## src/rtl/cpu_pkg.sv

```systemverilog
// cpu_pkg: shared CPU widths, fetch-buffer entry type and PC helpers
// Provides XLEN/INST_W, the sequential PC step, the default reset PC,
// the {pc, data, filled} buffer entry and a word-alignment helper.
package cpu_pkg;
    localparam int XLEN = 32;
    localparam int INST_W = 32;
    localparam logic [XLEN-1:0] PC_STEP = 32'd4;
    localparam logic [XLEN-1:0] RESET_PC_DEFAULT = 32'h0000_0000;

    typedef struct packed {
        logic [XLEN-1:0]   pc;
        logic [INST_W-1:0] data;
        logic              filled;
    } fetch_entry_t;

    function automatic logic [XLEN-1:0] align_pc(input logic [XLEN-1:0] a);
        return a & ~32'd3;
    endfunction
endpackage

```

## src/rtl/fetch_buf.sv

```systemverilog
// fetch_buf: DEPTH-entry in-order allocate/fill/pop instruction buffer with flush
// Ports:
//   clk, rst         clock and synchronous active-high reset
//   i_flush          drop every entry (takes priority over alloc/fill/pop)
//   i_alloc/_pc      reserve the tail entry for a request at i_alloc_pc
//   i_fill/_data     write the oldest unfilled entry and mark it filled
//   i_pop            free the head entry
//   o_cnt            allocated entries
//   o_unfilled       allocated entries still waiting for their response
//   o_head_*         head entry is filled, plus its pc and instruction
module fetch_buf
    import cpu_pkg::*;
#(
    parameter int DEPTH = 2,
    localparam int AW = $clog2(DEPTH)
) (
    input  logic              clk,
    input  logic              rst,
    input  logic              i_flush,
    input  logic              i_alloc,
    input  logic [XLEN-1:0]   i_alloc_pc,
    input  logic              i_fill,
    input  logic [INST_W-1:0] i_fill_data,
    input  logic              i_pop,
    output logic [AW:0]       o_cnt,
    output logic [AW:0]       o_unfilled,
    output logic              o_head_valid,
    output logic [XLEN-1:0]   o_head_pc,
    output logic [INST_W-1:0] o_head_data
);
    // Pointers carry one extra wrap bit so a full buffer differs from an empty one.
    fetch_entry_t r_mem [DEPTH];
    logic [AW:0]  r_head, r_tail, r_fill;
    logic [AW-1:0] w_head_idx, w_tail_idx, w_fill_idx;

    assign w_head_idx   = r_head[AW-1:0];
    assign w_tail_idx   = r_tail[AW-1:0];
    assign w_fill_idx   = r_fill[AW-1:0];
    assign o_cnt        = r_tail - r_head;
    assign o_unfilled   = r_tail - r_fill;
    // A freed slot keeps its stale filled bit, so emptiness must gate the head.
    assign o_head_valid = (r_tail != r_head) && r_mem[w_head_idx].filled;
    assign o_head_pc    = r_mem[w_head_idx].pc;
    assign o_head_data  = r_mem[w_head_idx].data;

    always_ff @(posedge clk) begin
        if (rst || i_flush) begin
            r_head <= '0;
            r_tail <= '0;
            r_fill <= '0;
        end else begin
            if (i_alloc) r_tail <= r_tail + 1'b1;
            if (i_fill)  r_fill <= r_fill + 1'b1;
            if (i_pop)   r_head <= r_head + 1'b1;
        end
    end

    always_ff @(posedge clk) begin
        if (rst || i_flush) begin
            for (int k = 0; k < DEPTH; k++) r_mem[k].filled <= 1'b0;
        end else begin
            if (i_alloc) begin
                r_mem[w_tail_idx].pc     <= i_alloc_pc;
                r_mem[w_tail_idx].filled <= 1'b0;
            end
            if (i_fill) begin
                r_mem[w_fill_idx].data   <= i_fill_data;
                r_mem[w_fill_idx].filled <= 1'b1;
            end
        end
    end
endmodule

```

## src/rtl/fetch_unit.sv

```systemverilog
// fetch_unit: instruction fetch stage owning the PC, issuing requests and buffering responses
// Optional feature macro: FETCH_MISALIGN_CHK_EN (misaligned redirect reporting).
// Ports:
//   clk, rst                       clock and synchronous active-high reset
//   imem_req_valid/ready/addr      word-aligned fetch request to instruction memory
//   imem_rsp_valid/data            in-order responses, one per accepted request
//   inst_valid/ready/data/pc       {pc, instruction} handshake to decode
//   redirect_valid/pc              control-flow change from execute (highest priority)
//   misalign_err                   one-cycle pulse after a misaligned redirect (0 if compiled out)
module fetch_unit
    import cpu_pkg::*;
#(
    parameter logic [XLEN-1:0] RESET_PC = RESET_PC_DEFAULT,
    parameter int              DEPTH    = 2
) (
    input  logic              clk,
    input  logic              rst,
    output logic              imem_req_valid,
    input  logic              imem_req_ready,
    output logic [XLEN-1:0]   imem_req_addr,
    input  logic              imem_rsp_valid,
    input  logic [INST_W-1:0] imem_rsp_data,
    output logic              inst_valid,
    input  logic              inst_ready,
    output logic [INST_W-1:0] inst_data,
    output logic [XLEN-1:0]   inst_pc,
    input  logic              redirect_valid,
    input  logic [XLEN-1:0]   redirect_pc,
    output logic              misalign_err
);
    localparam int AW = $clog2(DEPTH);
    localparam int DW = $clog2(2 * DEPTH + 1);
    localparam logic [AW:0] FULL = (AW + 1)'(DEPTH);

    logic [XLEN-1:0] r_pc;
    logic [DW-1:0]   r_discard;
    logic [DW-1:0]   w_discard_nxt;
    logic [AW:0]     w_cnt, w_unfilled;
    logic            w_req_hs, w_fill, w_pop;

    assign imem_req_valid = !rst && (w_cnt < FULL);
    assign imem_req_addr  = r_pc;
    assign w_req_hs       = imem_req_valid && imem_req_ready;
    assign w_fill         = imem_rsp_valid && (r_discard == '0);
    assign w_pop          = inst_valid && inst_ready;

    // On redirect every fetch not yet answered becomes stale: unfilled entries,
    // plus a request accepted this cycle, less the response consumed this cycle
    // (which either fills an unfilled entry or retires one pending discard).
    assign w_discard_nxt = redirect_valid
        ? r_discard + DW'(w_unfilled) + DW'(w_req_hs) - DW'(imem_rsp_valid)
        : r_discard - DW'(imem_rsp_valid && (r_discard != '0));

    always_ff @(posedge clk) begin
        if (rst) begin
            r_pc      <= RESET_PC;
            r_discard <= '0;
        end else begin
            r_discard <= w_discard_nxt;
            r_pc      <= redirect_valid ? align_pc(redirect_pc) : w_req_hs ? r_pc + PC_STEP : r_pc;
        end
    end

    fetch_buf #(.DEPTH(DEPTH)) u_buf (
        .clk          (clk),
        .rst          (rst),
        .i_flush      (redirect_valid),
        .i_alloc      (w_req_hs),
        .i_alloc_pc   (r_pc),
        .i_fill       (w_fill),
        .i_fill_data  (imem_rsp_data),
        .i_pop        (w_pop),
        .o_cnt        (w_cnt),
        .o_unfilled   (w_unfilled),
        .o_head_valid (inst_valid),
        .o_head_pc    (inst_pc),
        .o_head_data  (inst_data)
    );

`ifdef FETCH_MISALIGN_CHK_EN
    logic r_misalign;
    always_ff @(posedge clk) begin
        if (rst) r_misalign <= 1'b0;
        else     r_misalign <= redirect_valid && (redirect_pc[1:0] != 2'b00);
    end
    assign misalign_err = r_misalign;
`else
    assign misalign_err = 1'b0;
`endif
endmodule
```

## config.mk

```make
export PLATFORM = asap7
export DESIGN_NAME = fetch_unit
export DESIGN_NICKNAME = d
export VERILOG_FILES = /design/src/rtl/cpu_pkg.sv /design/src/rtl/fetch_buf.sv /design/src/rtl/fetch_unit.sv
export SDC_FILE = /design/constraint.sdc
export NUM_CORES = 1
export LEC_CHECK = 0
export BUFFER_PORTS_ARGS = -buffer_cell BUFx2_ASAP7_75t_R
export CAP_MARGIN = 15
export CORE_MARGIN = 2
export CORE_UTILIZATION = 35
export CORNER = BC
export DETAILED_ROUTE_END_ITERATION = 16
export REMOVE_ABC_BUFFERS = 1
export SKIP_CTS_REPAIR_TIMING = 1
export SLEW_MARGIN = 40
export SYNTH_ARGS = -nofsm -noshare
export SYNTH_HDL_FRONTEND = slang
export SYNTH_SLANG_ARGS = --single-unit
```

## constraint.sdc

```tcl
# times in ps, capacitances in fF
create_clock -name clk -period 430 [get_ports clk]
set_input_delay 64.5 -clock clk [delete_from_list [all_inputs] [get_ports clk]]
set_output_delay 64.5 -clock clk [all_outputs]
set_load 2 [all_outputs]
```

# After elaboration in Yosys (flattened, before gate mapping)

Memory sizes are Yosys's and may differ from the RTL's. A register that Yosys moved wholly into a read port is not among the register bits.
Cells that the tools add are included.
Widths: inputs -> output; s select.

Flip-flop bits (word level): 41
RAM bits: 130
Bits of input ports: 70
Output and inout bits: 99
Word-level logic and storage cells: 52
Memories kept: 1

Add/sub/neg operators: 10
$lt $le $gt $ge: 1
Equality and inequality tests: 1
Multiplexer cells: 19
Reduce and logical (&&, ||, !) cells: 14

Memories:

| name        | words | bits a word | rd ports | clocked after Yosys merged registers in | wr ports | line            | text |
|---|---|---|---|---|---|---|---|
| u_buf.r_mem | 2     | 65          | 1        | 1                                       | 2        | fetch_buf.sv:32 | `fetch_entry_t r_mem [DEPTH];` |

Operators with widths:

| operator              | count |
|---|---|
| $mux 65               | 2 |
| $reduce_or 65->1      | 2 |
| $mux 32               | 2 |
| $add 32x3->32 const B | 1 |
| $mux 1                | 12 |
| $mux 3                | 3 |
| $add 2x1->2 const B   | 3 |
| $logic_and 1x1->1     | 6 |
| $sub 3x1->3           | 2 |
| $sub 2x2->2           | 2 |
| $add 3x1->3           | 1 |
| $add 3x2->3           | 1 |
| $logic_not 3->1       | 1 |
| $reduce_bool 3->1     | 1 |
| $lt 2x2->1 const B    | 1 |
| $ne 2x2->1            | 1 |
| $reduce_bool 2->1     | 1 |
| $reduce_or 2->1       | 1 |
| $logic_not 1->1       | 1 |
| $logic_or 1x1->1      | 1 |

# Logic depth before layout (Yosys ltp)

Gate-level depths: netlist of run 1.

Word-level depth: 9
Depth in mapped cells: 12
Depth with buffers taken out: 11

# Modules after synthesis

From an unflattened synthesis of run 1, not the netlist that was laid out.

Cells, all modules: 1039
Area total of the unflattened synthesis: 126.234 um^2

Modules (own cells, without submodules):

| module     | instances | cells an instance | area each (um^2) | seq. area each (um^2) |
|---|---|---|---|---|
| fetch_buf  | 1         | 755               | 92.685           | 39.949 |
| fetch_unit | 1         | 284               | 33.549           | 9.623 |

# Worst setup path after synthesis of run 1

No wires, ideal clock.

Kind: input -> register
From: input port rst
To: register r_discard[2]
Setup time: 14.0 ps
Data arrival time: 280.9 ps
Data required time: 416.0 ps
Setup slack: 135.1 ps
Cell stages on the path: 12
Path buffers: 1
Path through: INVx1 AND5x1 AO21x2 INVx3 BUFx3 FAx1 INVx1 FAx1 AND4x1 INVx1 AO21x1 NAND3x1

Cells in the longest elaborated chain, start to end: 6

Ends and longest elaborated chain:

| what                   | line             | text |
|---|---|---|
| start: declaration     | fetch_unit.sv:17 | `input logic rst,` |
| $logic_not 1->1        | fetch_unit.sv:41 | `assign imem_req_valid = !rst && (w_cnt < FULL);` |
| $logic_and 1x1->1      | fetch_unit.sv:41 |  |
| $logic_and 1x1->1      | fetch_unit.sv:43 | `assign w_req_hs = imem_req_valid && imem_req_ready;` |
| $add 3x1->3            | fetch_unit.sv:51 | `? r_discard + DW'(w_unfilled) + DW'(w_req_hs) - DW'(imem_rsp_valid)` |
| $sub 3x1->3            | fetch_unit.sv:51 |  |
| $mux 3                 | fetch_unit.sv:51 |  |
| end signal: assignment | fetch_unit.sv:59 | `r_discard <= w_discard_nxt;` |
| end: declaration       | fetch_unit.sv:36 | `logic [DW-1:0] r_discard;` |

Parallel ways exist; a longest one is shown, timed or not.
A chain may end at the register's enable or synchronous reset.

# Worst setup path after layout of run 1

From: register u_buf.r_tail[0]
To: register r_discard[2]

Cells in the longest elaborated chain, start to end: 7

Ends and longest elaborated chain:

| what                     | line             | text |
|---|---|---|
| start: declaration       | fetch_buf.sv:33  | `logic [AW:0] r_head, r_tail, r_fill;` |
| start signal: assignment | fetch_buf.sv:52  | `if (i_alloc) r_tail <= r_tail + 1'b1;` |
| $sub 2x2->2              | fetch_buf.sv:39  | `assign o_cnt = r_tail - r_head;` |
| $lt 2x2->1               | fetch_unit.sv:41 |  |
| $logic_and 1x1->1        | fetch_unit.sv:41 |  |
| $logic_and 1x1->1        | fetch_unit.sv:43 |  |
| $add 3x1->3 (*)          | fetch_unit.sv:51 |  |
| $sub 3x1->3 (*)          | fetch_unit.sv:51 |  |
| $mux 3 (*)               | fetch_unit.sv:51 |  |

Mark *: on every way between the ends. The rest lies on a longest branch, timed or not.

==> results of run 1 <==
-- state kept, by name, indices dropped and copies added (netlist names), named ones only --
register / cells
r_discard: 3
u_buf.r_fill: 2
u_buf.r_tail: 2
imem_req_addr: 30
u_buf.r_head: 2
u_buf.r_mem: 126
-- layer usage --
| layer | track usage | up-vias |
|---|---|---|
| M1 | - | 3411 |
| M2 | 0.160 | 4611 |
| M3 | 0.128 | 459 |
| M4 | 0.0342 | 106 |
| M5 | 0.0216 | 0 |
| M6 | 0 | 0 |
| M7 | 0 | - |
-- power breakdown --
part	internal (W)	switching, W	total [W]
Clock	0.000399	0.000226	0.000625
Sequential	0.000858	0.000119	0.000977
Combinational	0.000354	0.000272	0.000626
-- cells in the mapped netlist --
library cell,instances,share of area
AND5x1,6,0.0059
TIELOx1,1,0.00037
XOR2x2,2,0.0027
NOR2x1,85,0.062
AO22x1,5,0.0055
OR5x1,4,0.0039
AO31x2,3,0.0059
AND2x2,40,0.029
AOI221x1,1,0.0017
FAx1,2,0.0034
NOR3x1,2,0.0027
OR2x2,7,0.0051
NAND3x1,1,0.0013
AOI22x1,5,0.0061
OR3x2,1,0.00086
AO211x2,2,0.0039
XNOR2x1,2,0.0029
INVx1,88,0.032
OA21x2,67,0.057
AOI21x1,69,0.068
AND4x1,10,0.0086
AO21x2,1,0.00086
AO21x1,74,0.054
XNOR2x2,9,0.012
OR3x1,68,0.050
XOR2x1,1,0.0015
AND3x1,46,0.034
BUFx2,67,0.041
DFFHQNx1,166,0.41
OR4x1,12,0.010
AO32x1,11,0.011
OA31x2,1,0.0018
OA211x2,7,0.0068
OAI21x1,6,0.0059
INVx3,1,0.00061
NAND2x1,38,0.028
AO221x1,12,0.015
AOI211x1,2,0.0029
BUFx3,4,0.0029
BUFx6f,5,0.0061
-- cell families after synthesis --
logic type,after synthesis
adders and majority gates,2
AOI/OAI and AO/OA,266
other,1
and+or+nand+nor,320
xor gates and xnor gates,14
buffers and inverters,165
DFF,166
-- path summary, 6_finish.rpt --
check / startpoint / end / cells after the start
worst min register to register: u_buf.r_mem[0][48] / u_buf.r_mem[0][48] / 1
worst min-delay path: redirect_pc[17] / imem_req_addr[17] / 2
worst max register to register: u_buf.r_tail[0] / r_discard[2] / 12
worst max-delay path: u_buf.r_tail[0] / r_discard[2] / 12
-- layout make-up --
cell class,count,area (µm²),area share
Multi-Input combinational cell,602,60.9,0.445
Clock inverter,1,0.102,0.000745
Timing Repair Buffer,177,13.3,0.0972
Inverter,89,3.92,0.0286
Clock buffer,30,6.14,0.0448
Sequential cell,166,48.4,0.354
Tie cell,5,0.219,0.00160
Tap cell,134,3.91,0.0285
-- stage by stage --
| step | TNS [ps] | cells | utilization | power, W | cell area [µm²] |
|---|---|---|---|---|---|
| 2_1_floorplan | -3529 | 862 | - | 0.00146 | 113 |
| 3_3_place_gp | 0 | 1173 | 0.393 | 0.00162 | 131 |
| 3_5_place_dp | 0 | 1173 | 0.393 | 0.00163 | 131 |
| 4_1_cts | 0 | 1204 | 0.412 | 0.00225 | 137 |
| 5_1_grt | 0 | 1204 | 0.412 | 0.00230 | 137 |
| 6_report | 0 | 1204 | 0.412 | 0.00223 | 137 |
==> run_results.csv, run 1 <==
group,metric,value,unit
cts,cts.sinks,166,
drt,drc,0,
critical_path,slowest_delay,42,ps
drt,top_signal_layer_used,"M5",
die,fp-row-count,67,
placed_design,dp_hpwl,2.07,mm
critical_path,worstPathMaxFanout,26,
placed_design,post-place-ws,52.8,ps
logic_synthesis,number_of_register_bits_inferred_by_synthesis,166,
logic_synthesis,syn-cell-area,119,µm²
sta,final-hold-violation-count,0,
drt,drt_first_pass_iters,4,
drt,m2_wire_length,1.21,mm
sta,fmaxAchievable,2910,MHz
logic_synthesis,yosys.area_share.xor_xnor,0.0192,
logic_synthesis,post_synth_num_cell_types,40,
finish,final_layout_size_suffix_gt1_frac,0.329,
sta,setup_viol,0,
sta,final.hold.worst_slack,12.1,ps
logic_synthesis,yosys_warnings,1,
critical_path,timing.reg2reg.setup_slack,86,ps
critical_path,worst_setup_path_end_kind,"flop",
die,floorplan.die_area,504,µm²
die,core,332,µm²
placed_design,numPortBuffers,161,
placed_design,gp_weighted_congestion,0.555,
critical_path,crit_path_frequent_cell,"INVx1",
finish,antenna_cells,0,
cts,clk_pin_slew,14,ps
global_routing,first_global_vias,7779,
drt,avgViaCountPerCell,7.13,
die,start_util,0.359,
worst_hold_path,timing.hold.worst.class,"in -> reg",
drt,m4_length,314,µm
logic_synthesis,avgSynthCellArea,0.128,µm²
finish,nFillCells,1682,
drt,detail-route-antenna-nets,0,
critical_path,setup.worst_path.class,"reg -> reg",
global_routing,global_route.usage.total,0.0700,
sta,timing.final.crit_share,0.799,
finish,fin_nets,1130,
global_routing,grt_max_degree,94,
drt,dr_vias,8587,
drt,wire_per_inst,2.44,µm
critical_path,required_time_of_the_critical_path,484,ps
sta,period_minus_slack,344,ps
drt,m3RoutedLength,1.31,mm
finish,mostFrequentLayoutCell,"DFFHQNx1",
job,cap_violations,0,
sta,maxSlewHeadroom,0.438,
drt,drt_first_iter_violations,206,
logic_synthesis,synth_simple_gate_area_frac,0.242,
power_and_ir_drop,p_leak,81.4,nW
sta,slew_viol_final,0,
logic_synthesis,synthCells,934,
critical_path,number_of_buffer_and_inverter_instances_along_the_worst_setup_path,5,
sta,worst_slew_pin_slew,180,ps
critical_path,critical-path-slowest-cell,"AO21x2",
cts,worstSkewPairLatency,65,ps
critical_path,crit_path_leading_delay_family,"buffers and inverters",
power_and_ir_drop,cellPowerDensity,16300,nW/µm²
logic_synthesis,seq_area_frac_synth,0.406,
cts,clock_tree_from_tritoncts,"done",
global_routing,global_route.overflow_total,0,
critical_path,critPathArrivalTime,398,ps
cts,h-tree-depth,4,
logic_synthesis,synth_fa_ha_area_frac,0.00342,
cts,clock-root-buffer,"BUFx4",
drt,drt-total-wl,2.94,mm
critical_path,worst_setup_path_start_kind,"flop",
finish,syn_to_final_growth,14.9,%
global_routing,grt_first_pass_wirelength,4.45,mm
sta,final_worst_clock_skew,5.47,ps
critical_path,worstPathCellList,"BUFx3 > INVx1 > OA211x2 > AO21x2 > INVx3 > FAx1 > INVx1 > FAx1 > AND4x1 > INVx1 > AO21x1 > NAND3x1",
die,chipHeight,22.5,µm
sta,grt_setup_unrepaired,"false",
status,run_status,"finished clean",
cts,clockBufferDepth,2,
cts,cts_made_buffers,17,
die,boundaryPins,169,
power_and_ir_drop,max-vdd-ir-drop,3.46,mV
die,chipWidth,22.5,µm
finish,layout.cells.most_common_list,"165 x DFFHQNx1, 163 x BUFx2, 88 x INVx1",
sta,finalWorstSetupSlack,86.5,ps
logic_synthesis,main_combinational_cell_family_by_area_after_synthesis,"compound AO/OA/AOI/OAI gates",
logic_synthesis,compound_cell_area_share_of_the_yosys_netlist,0.246,
No activity file was read; power rests on OpenSTA's default activity.
==> run 2: changes to the inputs <==
- clock period: 430 -> 290 ps (I/O delays scaled with it)
==> run 2 against run 1 <==
Compared with the run above:
- worst setup slack got worse by 64 ps
- sequential cell count unchanged
- clock power increased by 37%
- sequential power increased by 48%
- via count increased by 3.7%
- worst hold slack got worse by 8.0 ps
- die area unchanged
- critical path depth decreased by 8
- clock skew increased by 2.7 ps
- largest cell class unchanged
- largest power group unchanged
==> run_results.csv, run 2 (synthesis results as in run 1) <==
group,metric,value,unit
critical_path,r2r-start,"u_buf.r_head[1]",
finish,nFillCells,1741,
power_and_ir_drop,max-vdd-ir-drop,5.72,mV
global_routing,global_route.usage.total,0.0702,
finish,end_of_flow_core_utilization,0.430,
placed_design,dp_hpwl,2.13,mm
critical_path,timing.reg2reg.setup_slack,30,ps
sta,fmaxAchievable,3740,MHz
drt,m3RoutedLength,1.32,mm
sta,final.setup.tns,0,ps
finish,largest-register,"u_buf.r_mem",
finish,antenna_cells,0,
cts,clock-root-buffer,"BUFx4",
finish,layout.cells.most_common_list,"231 x BUFx2, 165 x DFFHQNx1, 88 x INVx1",
finish,mostFrequentLayoutCell,"BUFx2",
sta,period_minus_slack,268,ps
critical_path,setup.worst_path.class,"reg -> out",
sta,maxSlewHeadroom,0.647,
worst_hold_path,min-delay-start,"redirect_pc[22]",
global_routing,global_route.overflow_total,0,
drt,detail-route-antenna-nets,0,
placed_design,post-place-ws,27.2,ps
power_and_ir_drop,p_leak,85.6,nW
cts,clock_tree_from_tritoncts,"done",
cts,cts_made_buffers,17,
power_and_ir_drop,internal-power,0.00230,W
job,cap_violations,0,
sta,grt_setup_unrepaired,"false",
global_routing,use_m2,0.165,
sta,setup_viol,0,
finish,multiInputGateArea,60.9,µm²
power_and_ir_drop,finalPower,0.00326,W
die,chipHeight,22.5,µm
cts,cts.sinks,166,
drt,drc,0,
sta,final-hold-violation-count,0,
drt,wire_per_inst,2.32,µm
placed_design,numPortBuffers,161,
drt,avgViaCountPerCell,6.92,
drt,m4_length,295,µm
critical_path,r2r-end,"r_discard[2]",
power_and_ir_drop,combinational_power_share,0.293,
sta,final_worst_clock_skew,8.13,ps
drt,drt_first_iter_violations,219,
critical_path,timing.reg2reg.worst_path_depth,11,
drt,drt-total-wl,2.98,mm
worst_hold_path,timing.hold.worst.class,"in -> reg",
placed_design,gp_weighted_congestion,0.549,
finish,final_layout_size_suffix_gt1_frac,0.377,
drt,dr_vias,8904,
sta,final.hold.worst_slack,4.09,ps
status,run_status,"finished clean",
power_and_ir_drop,seq_power_share,0.445,
critical_path,worstPathMaxFanout,36,
sta,timing.final.crit_share,0.923,
die,chipWidth,22.5,µm
critical_path,critPathArrivalTime,224,ps
critical_path,required_time_of_the_critical_path,247,ps
finish,largest_register_ff_count,126,
drt,m2_wire_length,1.26,mm
global_routing,grt_first_pass_wirelength,4.46,mm
power_and_ir_drop,cellPowerDensity,22800,nW/µm²
die,boundaryPins,169,
die,core,332,µm²
global_routing,grt_max_degree,57,
finish,seq_area,48.4,µm²
sta,worst_slew_pin_slew,113,ps
global_routing,global_route_track_usage_on_m4,0.0325,
critical_path,worst_setup_path_end_kind,"primary output",
power_and_ir_drop,power_switching,0.000959,W
drt,drt_first_pass_iters,4,
power_and_ir_drop,clock_power_share,0.262,
power_and_ir_drop,swShare,0.295,
global_routing,highest_utilization_routing_layer_at_the_global_route_stage,"M2",
global_routing,gr-usage-m3,0.127,
global_routing,first_global_vias,7802,
worst_hold_path,hold-path-cell-count,3,
die,start_util,0.359,
sta,finalWorstSetupSlack,22.4,ps
critical_path,worst_setup_path_start_kind,"flop",
cts,clockBufferDepth,2,
die,floorplan.die_area,504,µm²
cts,worstSkewPairLatency,68,ps
finish,syn_to_final_growth,19.9,%
cts,h-tree-depth,4,
finish,fin_nets,1211,
sta,slew_viol_final,0,
die,fp-row-count,67,
worst_hold_path,timing.hold.worst_endpoint,"imem_req_addr[22]",
cts,clk_pin_slew,16,ps
## run 2: final cells by class
type,instances,area share
multi-input cells,602,0.426
clock buffers,22,0.0329
repair buffers,258,0.138
well taps,134,0.0273
tie cells,5,0.00153
clock inverters,10,0.00816
inverters,89,0.0274
flip-flops and latches,166,0.339
## run 2: routing by layer
metal,vias up,share of wire
M7,-,0
M6,0,0
M5,0,0.034
M4,106,0.099
M3,500,0.44
M2,4722,0.42
M1,3576,-
## run 2: worst max path at each step
stage / start / end / cells past startpoint
floorplan: flop / u_buf.r_head[1] / 5
global placement: rst / r_discard[2] / 12
detailed placement: u_buf.r_head[1] / r_discard[2] / 11
CTS: flop / inst_data[16] / 4
global route: flop / inst_data[23] / 4
finish: flop / inst_data[23] / 4
## run 2: worst max-delay path, stage by stage (launching register included)
cell      delay, ps
DFFHQNx2         50
BUFx3            32
AND2x2           31
AOI21x1           9
BUFx2            17
## run 2: per-stage QoR
stage                     instances  instance area [µm²]
after detailed placement       1184                  132
final                          1286                  143
after CTS                      1216                  138
after floorplan                 862                  113
after global placement         1184                  132
after global routing           1286                  143
## run 2: power groups by stage
| stage | Combinational (W) | Clock, W | Sequential [W] |
|---|---|---|---|
| 3_3_place_gp | 0.000936 | 0 | 0.00147 |
| 2_1_floorplan | 0.000707 | 0 | 0.00146 |
| 5_1_grt | 0.00101 | 0.000896 | 0.00146 |
| 6_report | 0.000953 | 0.000854 | 0.00145 |
| 4_1_cts | 0.000944 | 0.000868 | 0.00145 |
| 3_5_place_dp | 0.000939 | 0 | 0.00148 |
==> run 3: changes to the inputs <==
- CORE_MARGIN: 2 -> unset
==> run 3 against run 2 <==
Compared with the run above:
- die area shrank 17%
- final cell count shrank 0.39%
- utilization decreased by 1.0 points
- sequential cell count unchanged
- clock-buffer cell count rose by 3
- design area is 0.65% lower
- critical endpoint is now inst_data[27]
==> run_results.csv, run 3 (synthesis results as in run 1) <==
group,metric,value,unit
status,run_status,"finished clean",
cts,clk_pin_slew,16,ps
global_routing,grt_first_pass_wirelength,4.14,mm
sta,fmaxAchievable,3770,MHz
placed_design,gp_weighted_congestion,0.536,
drt,drt_first_iter_violations,201,
drt,drt-total-wl,2.75,mm
die,core,338,µm²
job,cap_violations,0,
critical_path,critical-path-slowest-cell,"DFFHQNx2",
placed_design,numPlacedInstances,1189,
power_and_ir_drop,p_leak,85.1,nW
drt,dr_vias,9010,
power_and_ir_drop,cellPowerDensity,22800,nW/µm²
drt,avgViaCountPerCell,7.03,
drt,wire_per_inst,2.15,µm
cts,worstSkewPairLatency,65,ps
cts,clockBufferDepth,2,
power_and_ir_drop,internal-power,0.00232,W
critical_path,worst_setup_path_start_kind,"flop",
power_and_ir_drop,combinational_power_share,0.291,
critical_path,required_time_of_the_critical_path,247,ps
placed_design,numPortBuffers,161,
critical_path,critPathArrivalTime,222,ps
sta,final.hold.worst_slack,3.54,ps
sta,maxSlewHeadroom,0.685,
die,boundaryPins,169,
power_and_ir_drop,swShare,0.286,
cts,cts_made_buffers,17,
sta,slew_viol_final,0,
sta,setup_viol,0,
power_and_ir_drop,max-vdd-ir-drop,5.41,mV
placed_design,dp_hpwl,1.95,mm
cts,h-tree-depth,4,
sta,period_minus_slack,265,ps
die,floorplan.die_area,418,µm²
sta,final_worst_clock_skew,5.02,ps
global_routing,grt_max_degree,47,
drt,detail-route-antenna-nets,0,
global_routing,first_global_vias,8077,
critical_path,slowest_delay,50,ps
finish,fin_nets,1204,
drt,drt_first_pass_iters,4,
finish,final_cells,1281,
critical_path,worstPathMaxFanout,46,
die,chipWidth,20.5,µm
power_and_ir_drop,clock_power_share,0.263,
power_and_ir_drop,power_switching,0.000929,W
die,chipHeight,20.5,µm
die,start_util,0.353,
finish,syn_to_final_growth,19.2,%
worst_hold_path,timing.hold.worst.class,"in -> reg",
drt,drc,0,
sta,final-hold-violation-count,0,
critical_path,worstPathCellList,"BUFx4f > AND2x2 > AOI21x1 > BUFx2",
finish,largest-register,"u_buf.r_mem",
die,fp-row-count,68,
power_and_ir_drop,seq_power_share,0.446,
sta,finalWorstSetupSlack,24.7,ps
sta,worst_slew_pin_slew,101,ps
sta,timing.final.crit_share,0.915,
finish,final_layout_size_suffix_gt1_frac,0.373,
finish,layout.cells.most_common_list,"220 x BUFx2, 165 x DFFHQNx1, 88 x INVx1",
cts,clock-root-buffer,"BUFx4",
cts,clock_tree_from_tritoncts,"done",
finish,largest_register_ff_count,126,
global_routing,global_route.usage.total,0.0793,
finish,antenna_cells,0,
cts,cts.sinks,166,
placed_design,post-place-ws,26.7,ps
global_routing,global_route.overflow_total,0,
critical_path,setup.worst_path.class,"reg -> out",
finish,mostFrequentLayoutCell,"BUFx2",
sta,grt_setup_unrepaired,"false",
critical_path,worst_setup_path_end_kind,"primary output",
==> run 3: cell types whose count changed in the layout (fill, tap and decap cells not counted), sizes merged <==
cell     previous run  this run
BUF               280       276
INV                98        96
CKINVDC             1         0
==> run 3: area by class of cell <==
type                            instances  area, µm²
Clock buffer                           25       5.09
Clock inverter                          7      0.627
Fill cell                            1739        196
Inverter                               89       3.92
Multi-Input combinational cell        602       60.9
Sequential cell                       166       48.4
Tap cell                              136       3.97
Tie cell                                5      0.219
Timing Repair Buffer                  251       18.9
==> run 3: critical path, delay by kind of cell, from the launching register on <==
family / cells / cell delay (ps)
buffers and inverters: 2 / 51
DFF: 1 / 50
and+or+nand+nor: 1 / 32
AOI/OAI and AO/OA: 1 / 9
==> run 3: final timing paths <==
kind | from | end | slack [ps] | depth (start not counted)
worst max-delay path | flop | inst_data[27] | 25 | 4
worst min-delay path | redirect_pc[26] | imem_req_addr[26] | 4 | 4
worst max register to register | u_buf.r_head[1] | r_discard[2] | 26 | 11
worst min register to register | u_buf.r_mem[0][47] | u_buf.r_mem[0][47] | 37 | 1
==> run 3: stage by stage <==
| stage | power [W] | utilization | setup TNS, ps | area [µm²] |
|---|---|---|---|---|
| after floorplan | 0.00217 | - | -13295 | 113 |
| after global placement | 0.00240 | 0.390 | 0 | 132 |
| after detailed placement | 0.00241 | 0.390 | 0 | 132 |
| after CTS | 0.00325 | 0.407 | -107 | 138 |
| after global routing | 0.00335 | 0.420 | 0 | 142 |
| final | 0.00324 | 0.420 | 0 | 142 |
==> run 3: metal layers <==
metal	GRT usage	routed length (µm)	up-vias
M1	-	-	3560
M7	0	0	-
M3	0.149	1250	483
M2	0.187	1150	4862
M4	0.0291	261	105
M5	0.0235	93	0
M6	0	0	0
==> run 3: power by group through the flow <==
stage	clock, W	sequential [W]	combinational [W]
2_1_floorplan	0	0.00146	0.000707
3_5_place_dp	0	0.00148	0.000930
5_1_grt	0.000890	0.00146	0.000994
6_report	0.000854	0.00145	0.000943
3_3_place_gp	0	0.00148	0.000926
4_1_cts	0.000868	0.00145	0.000934
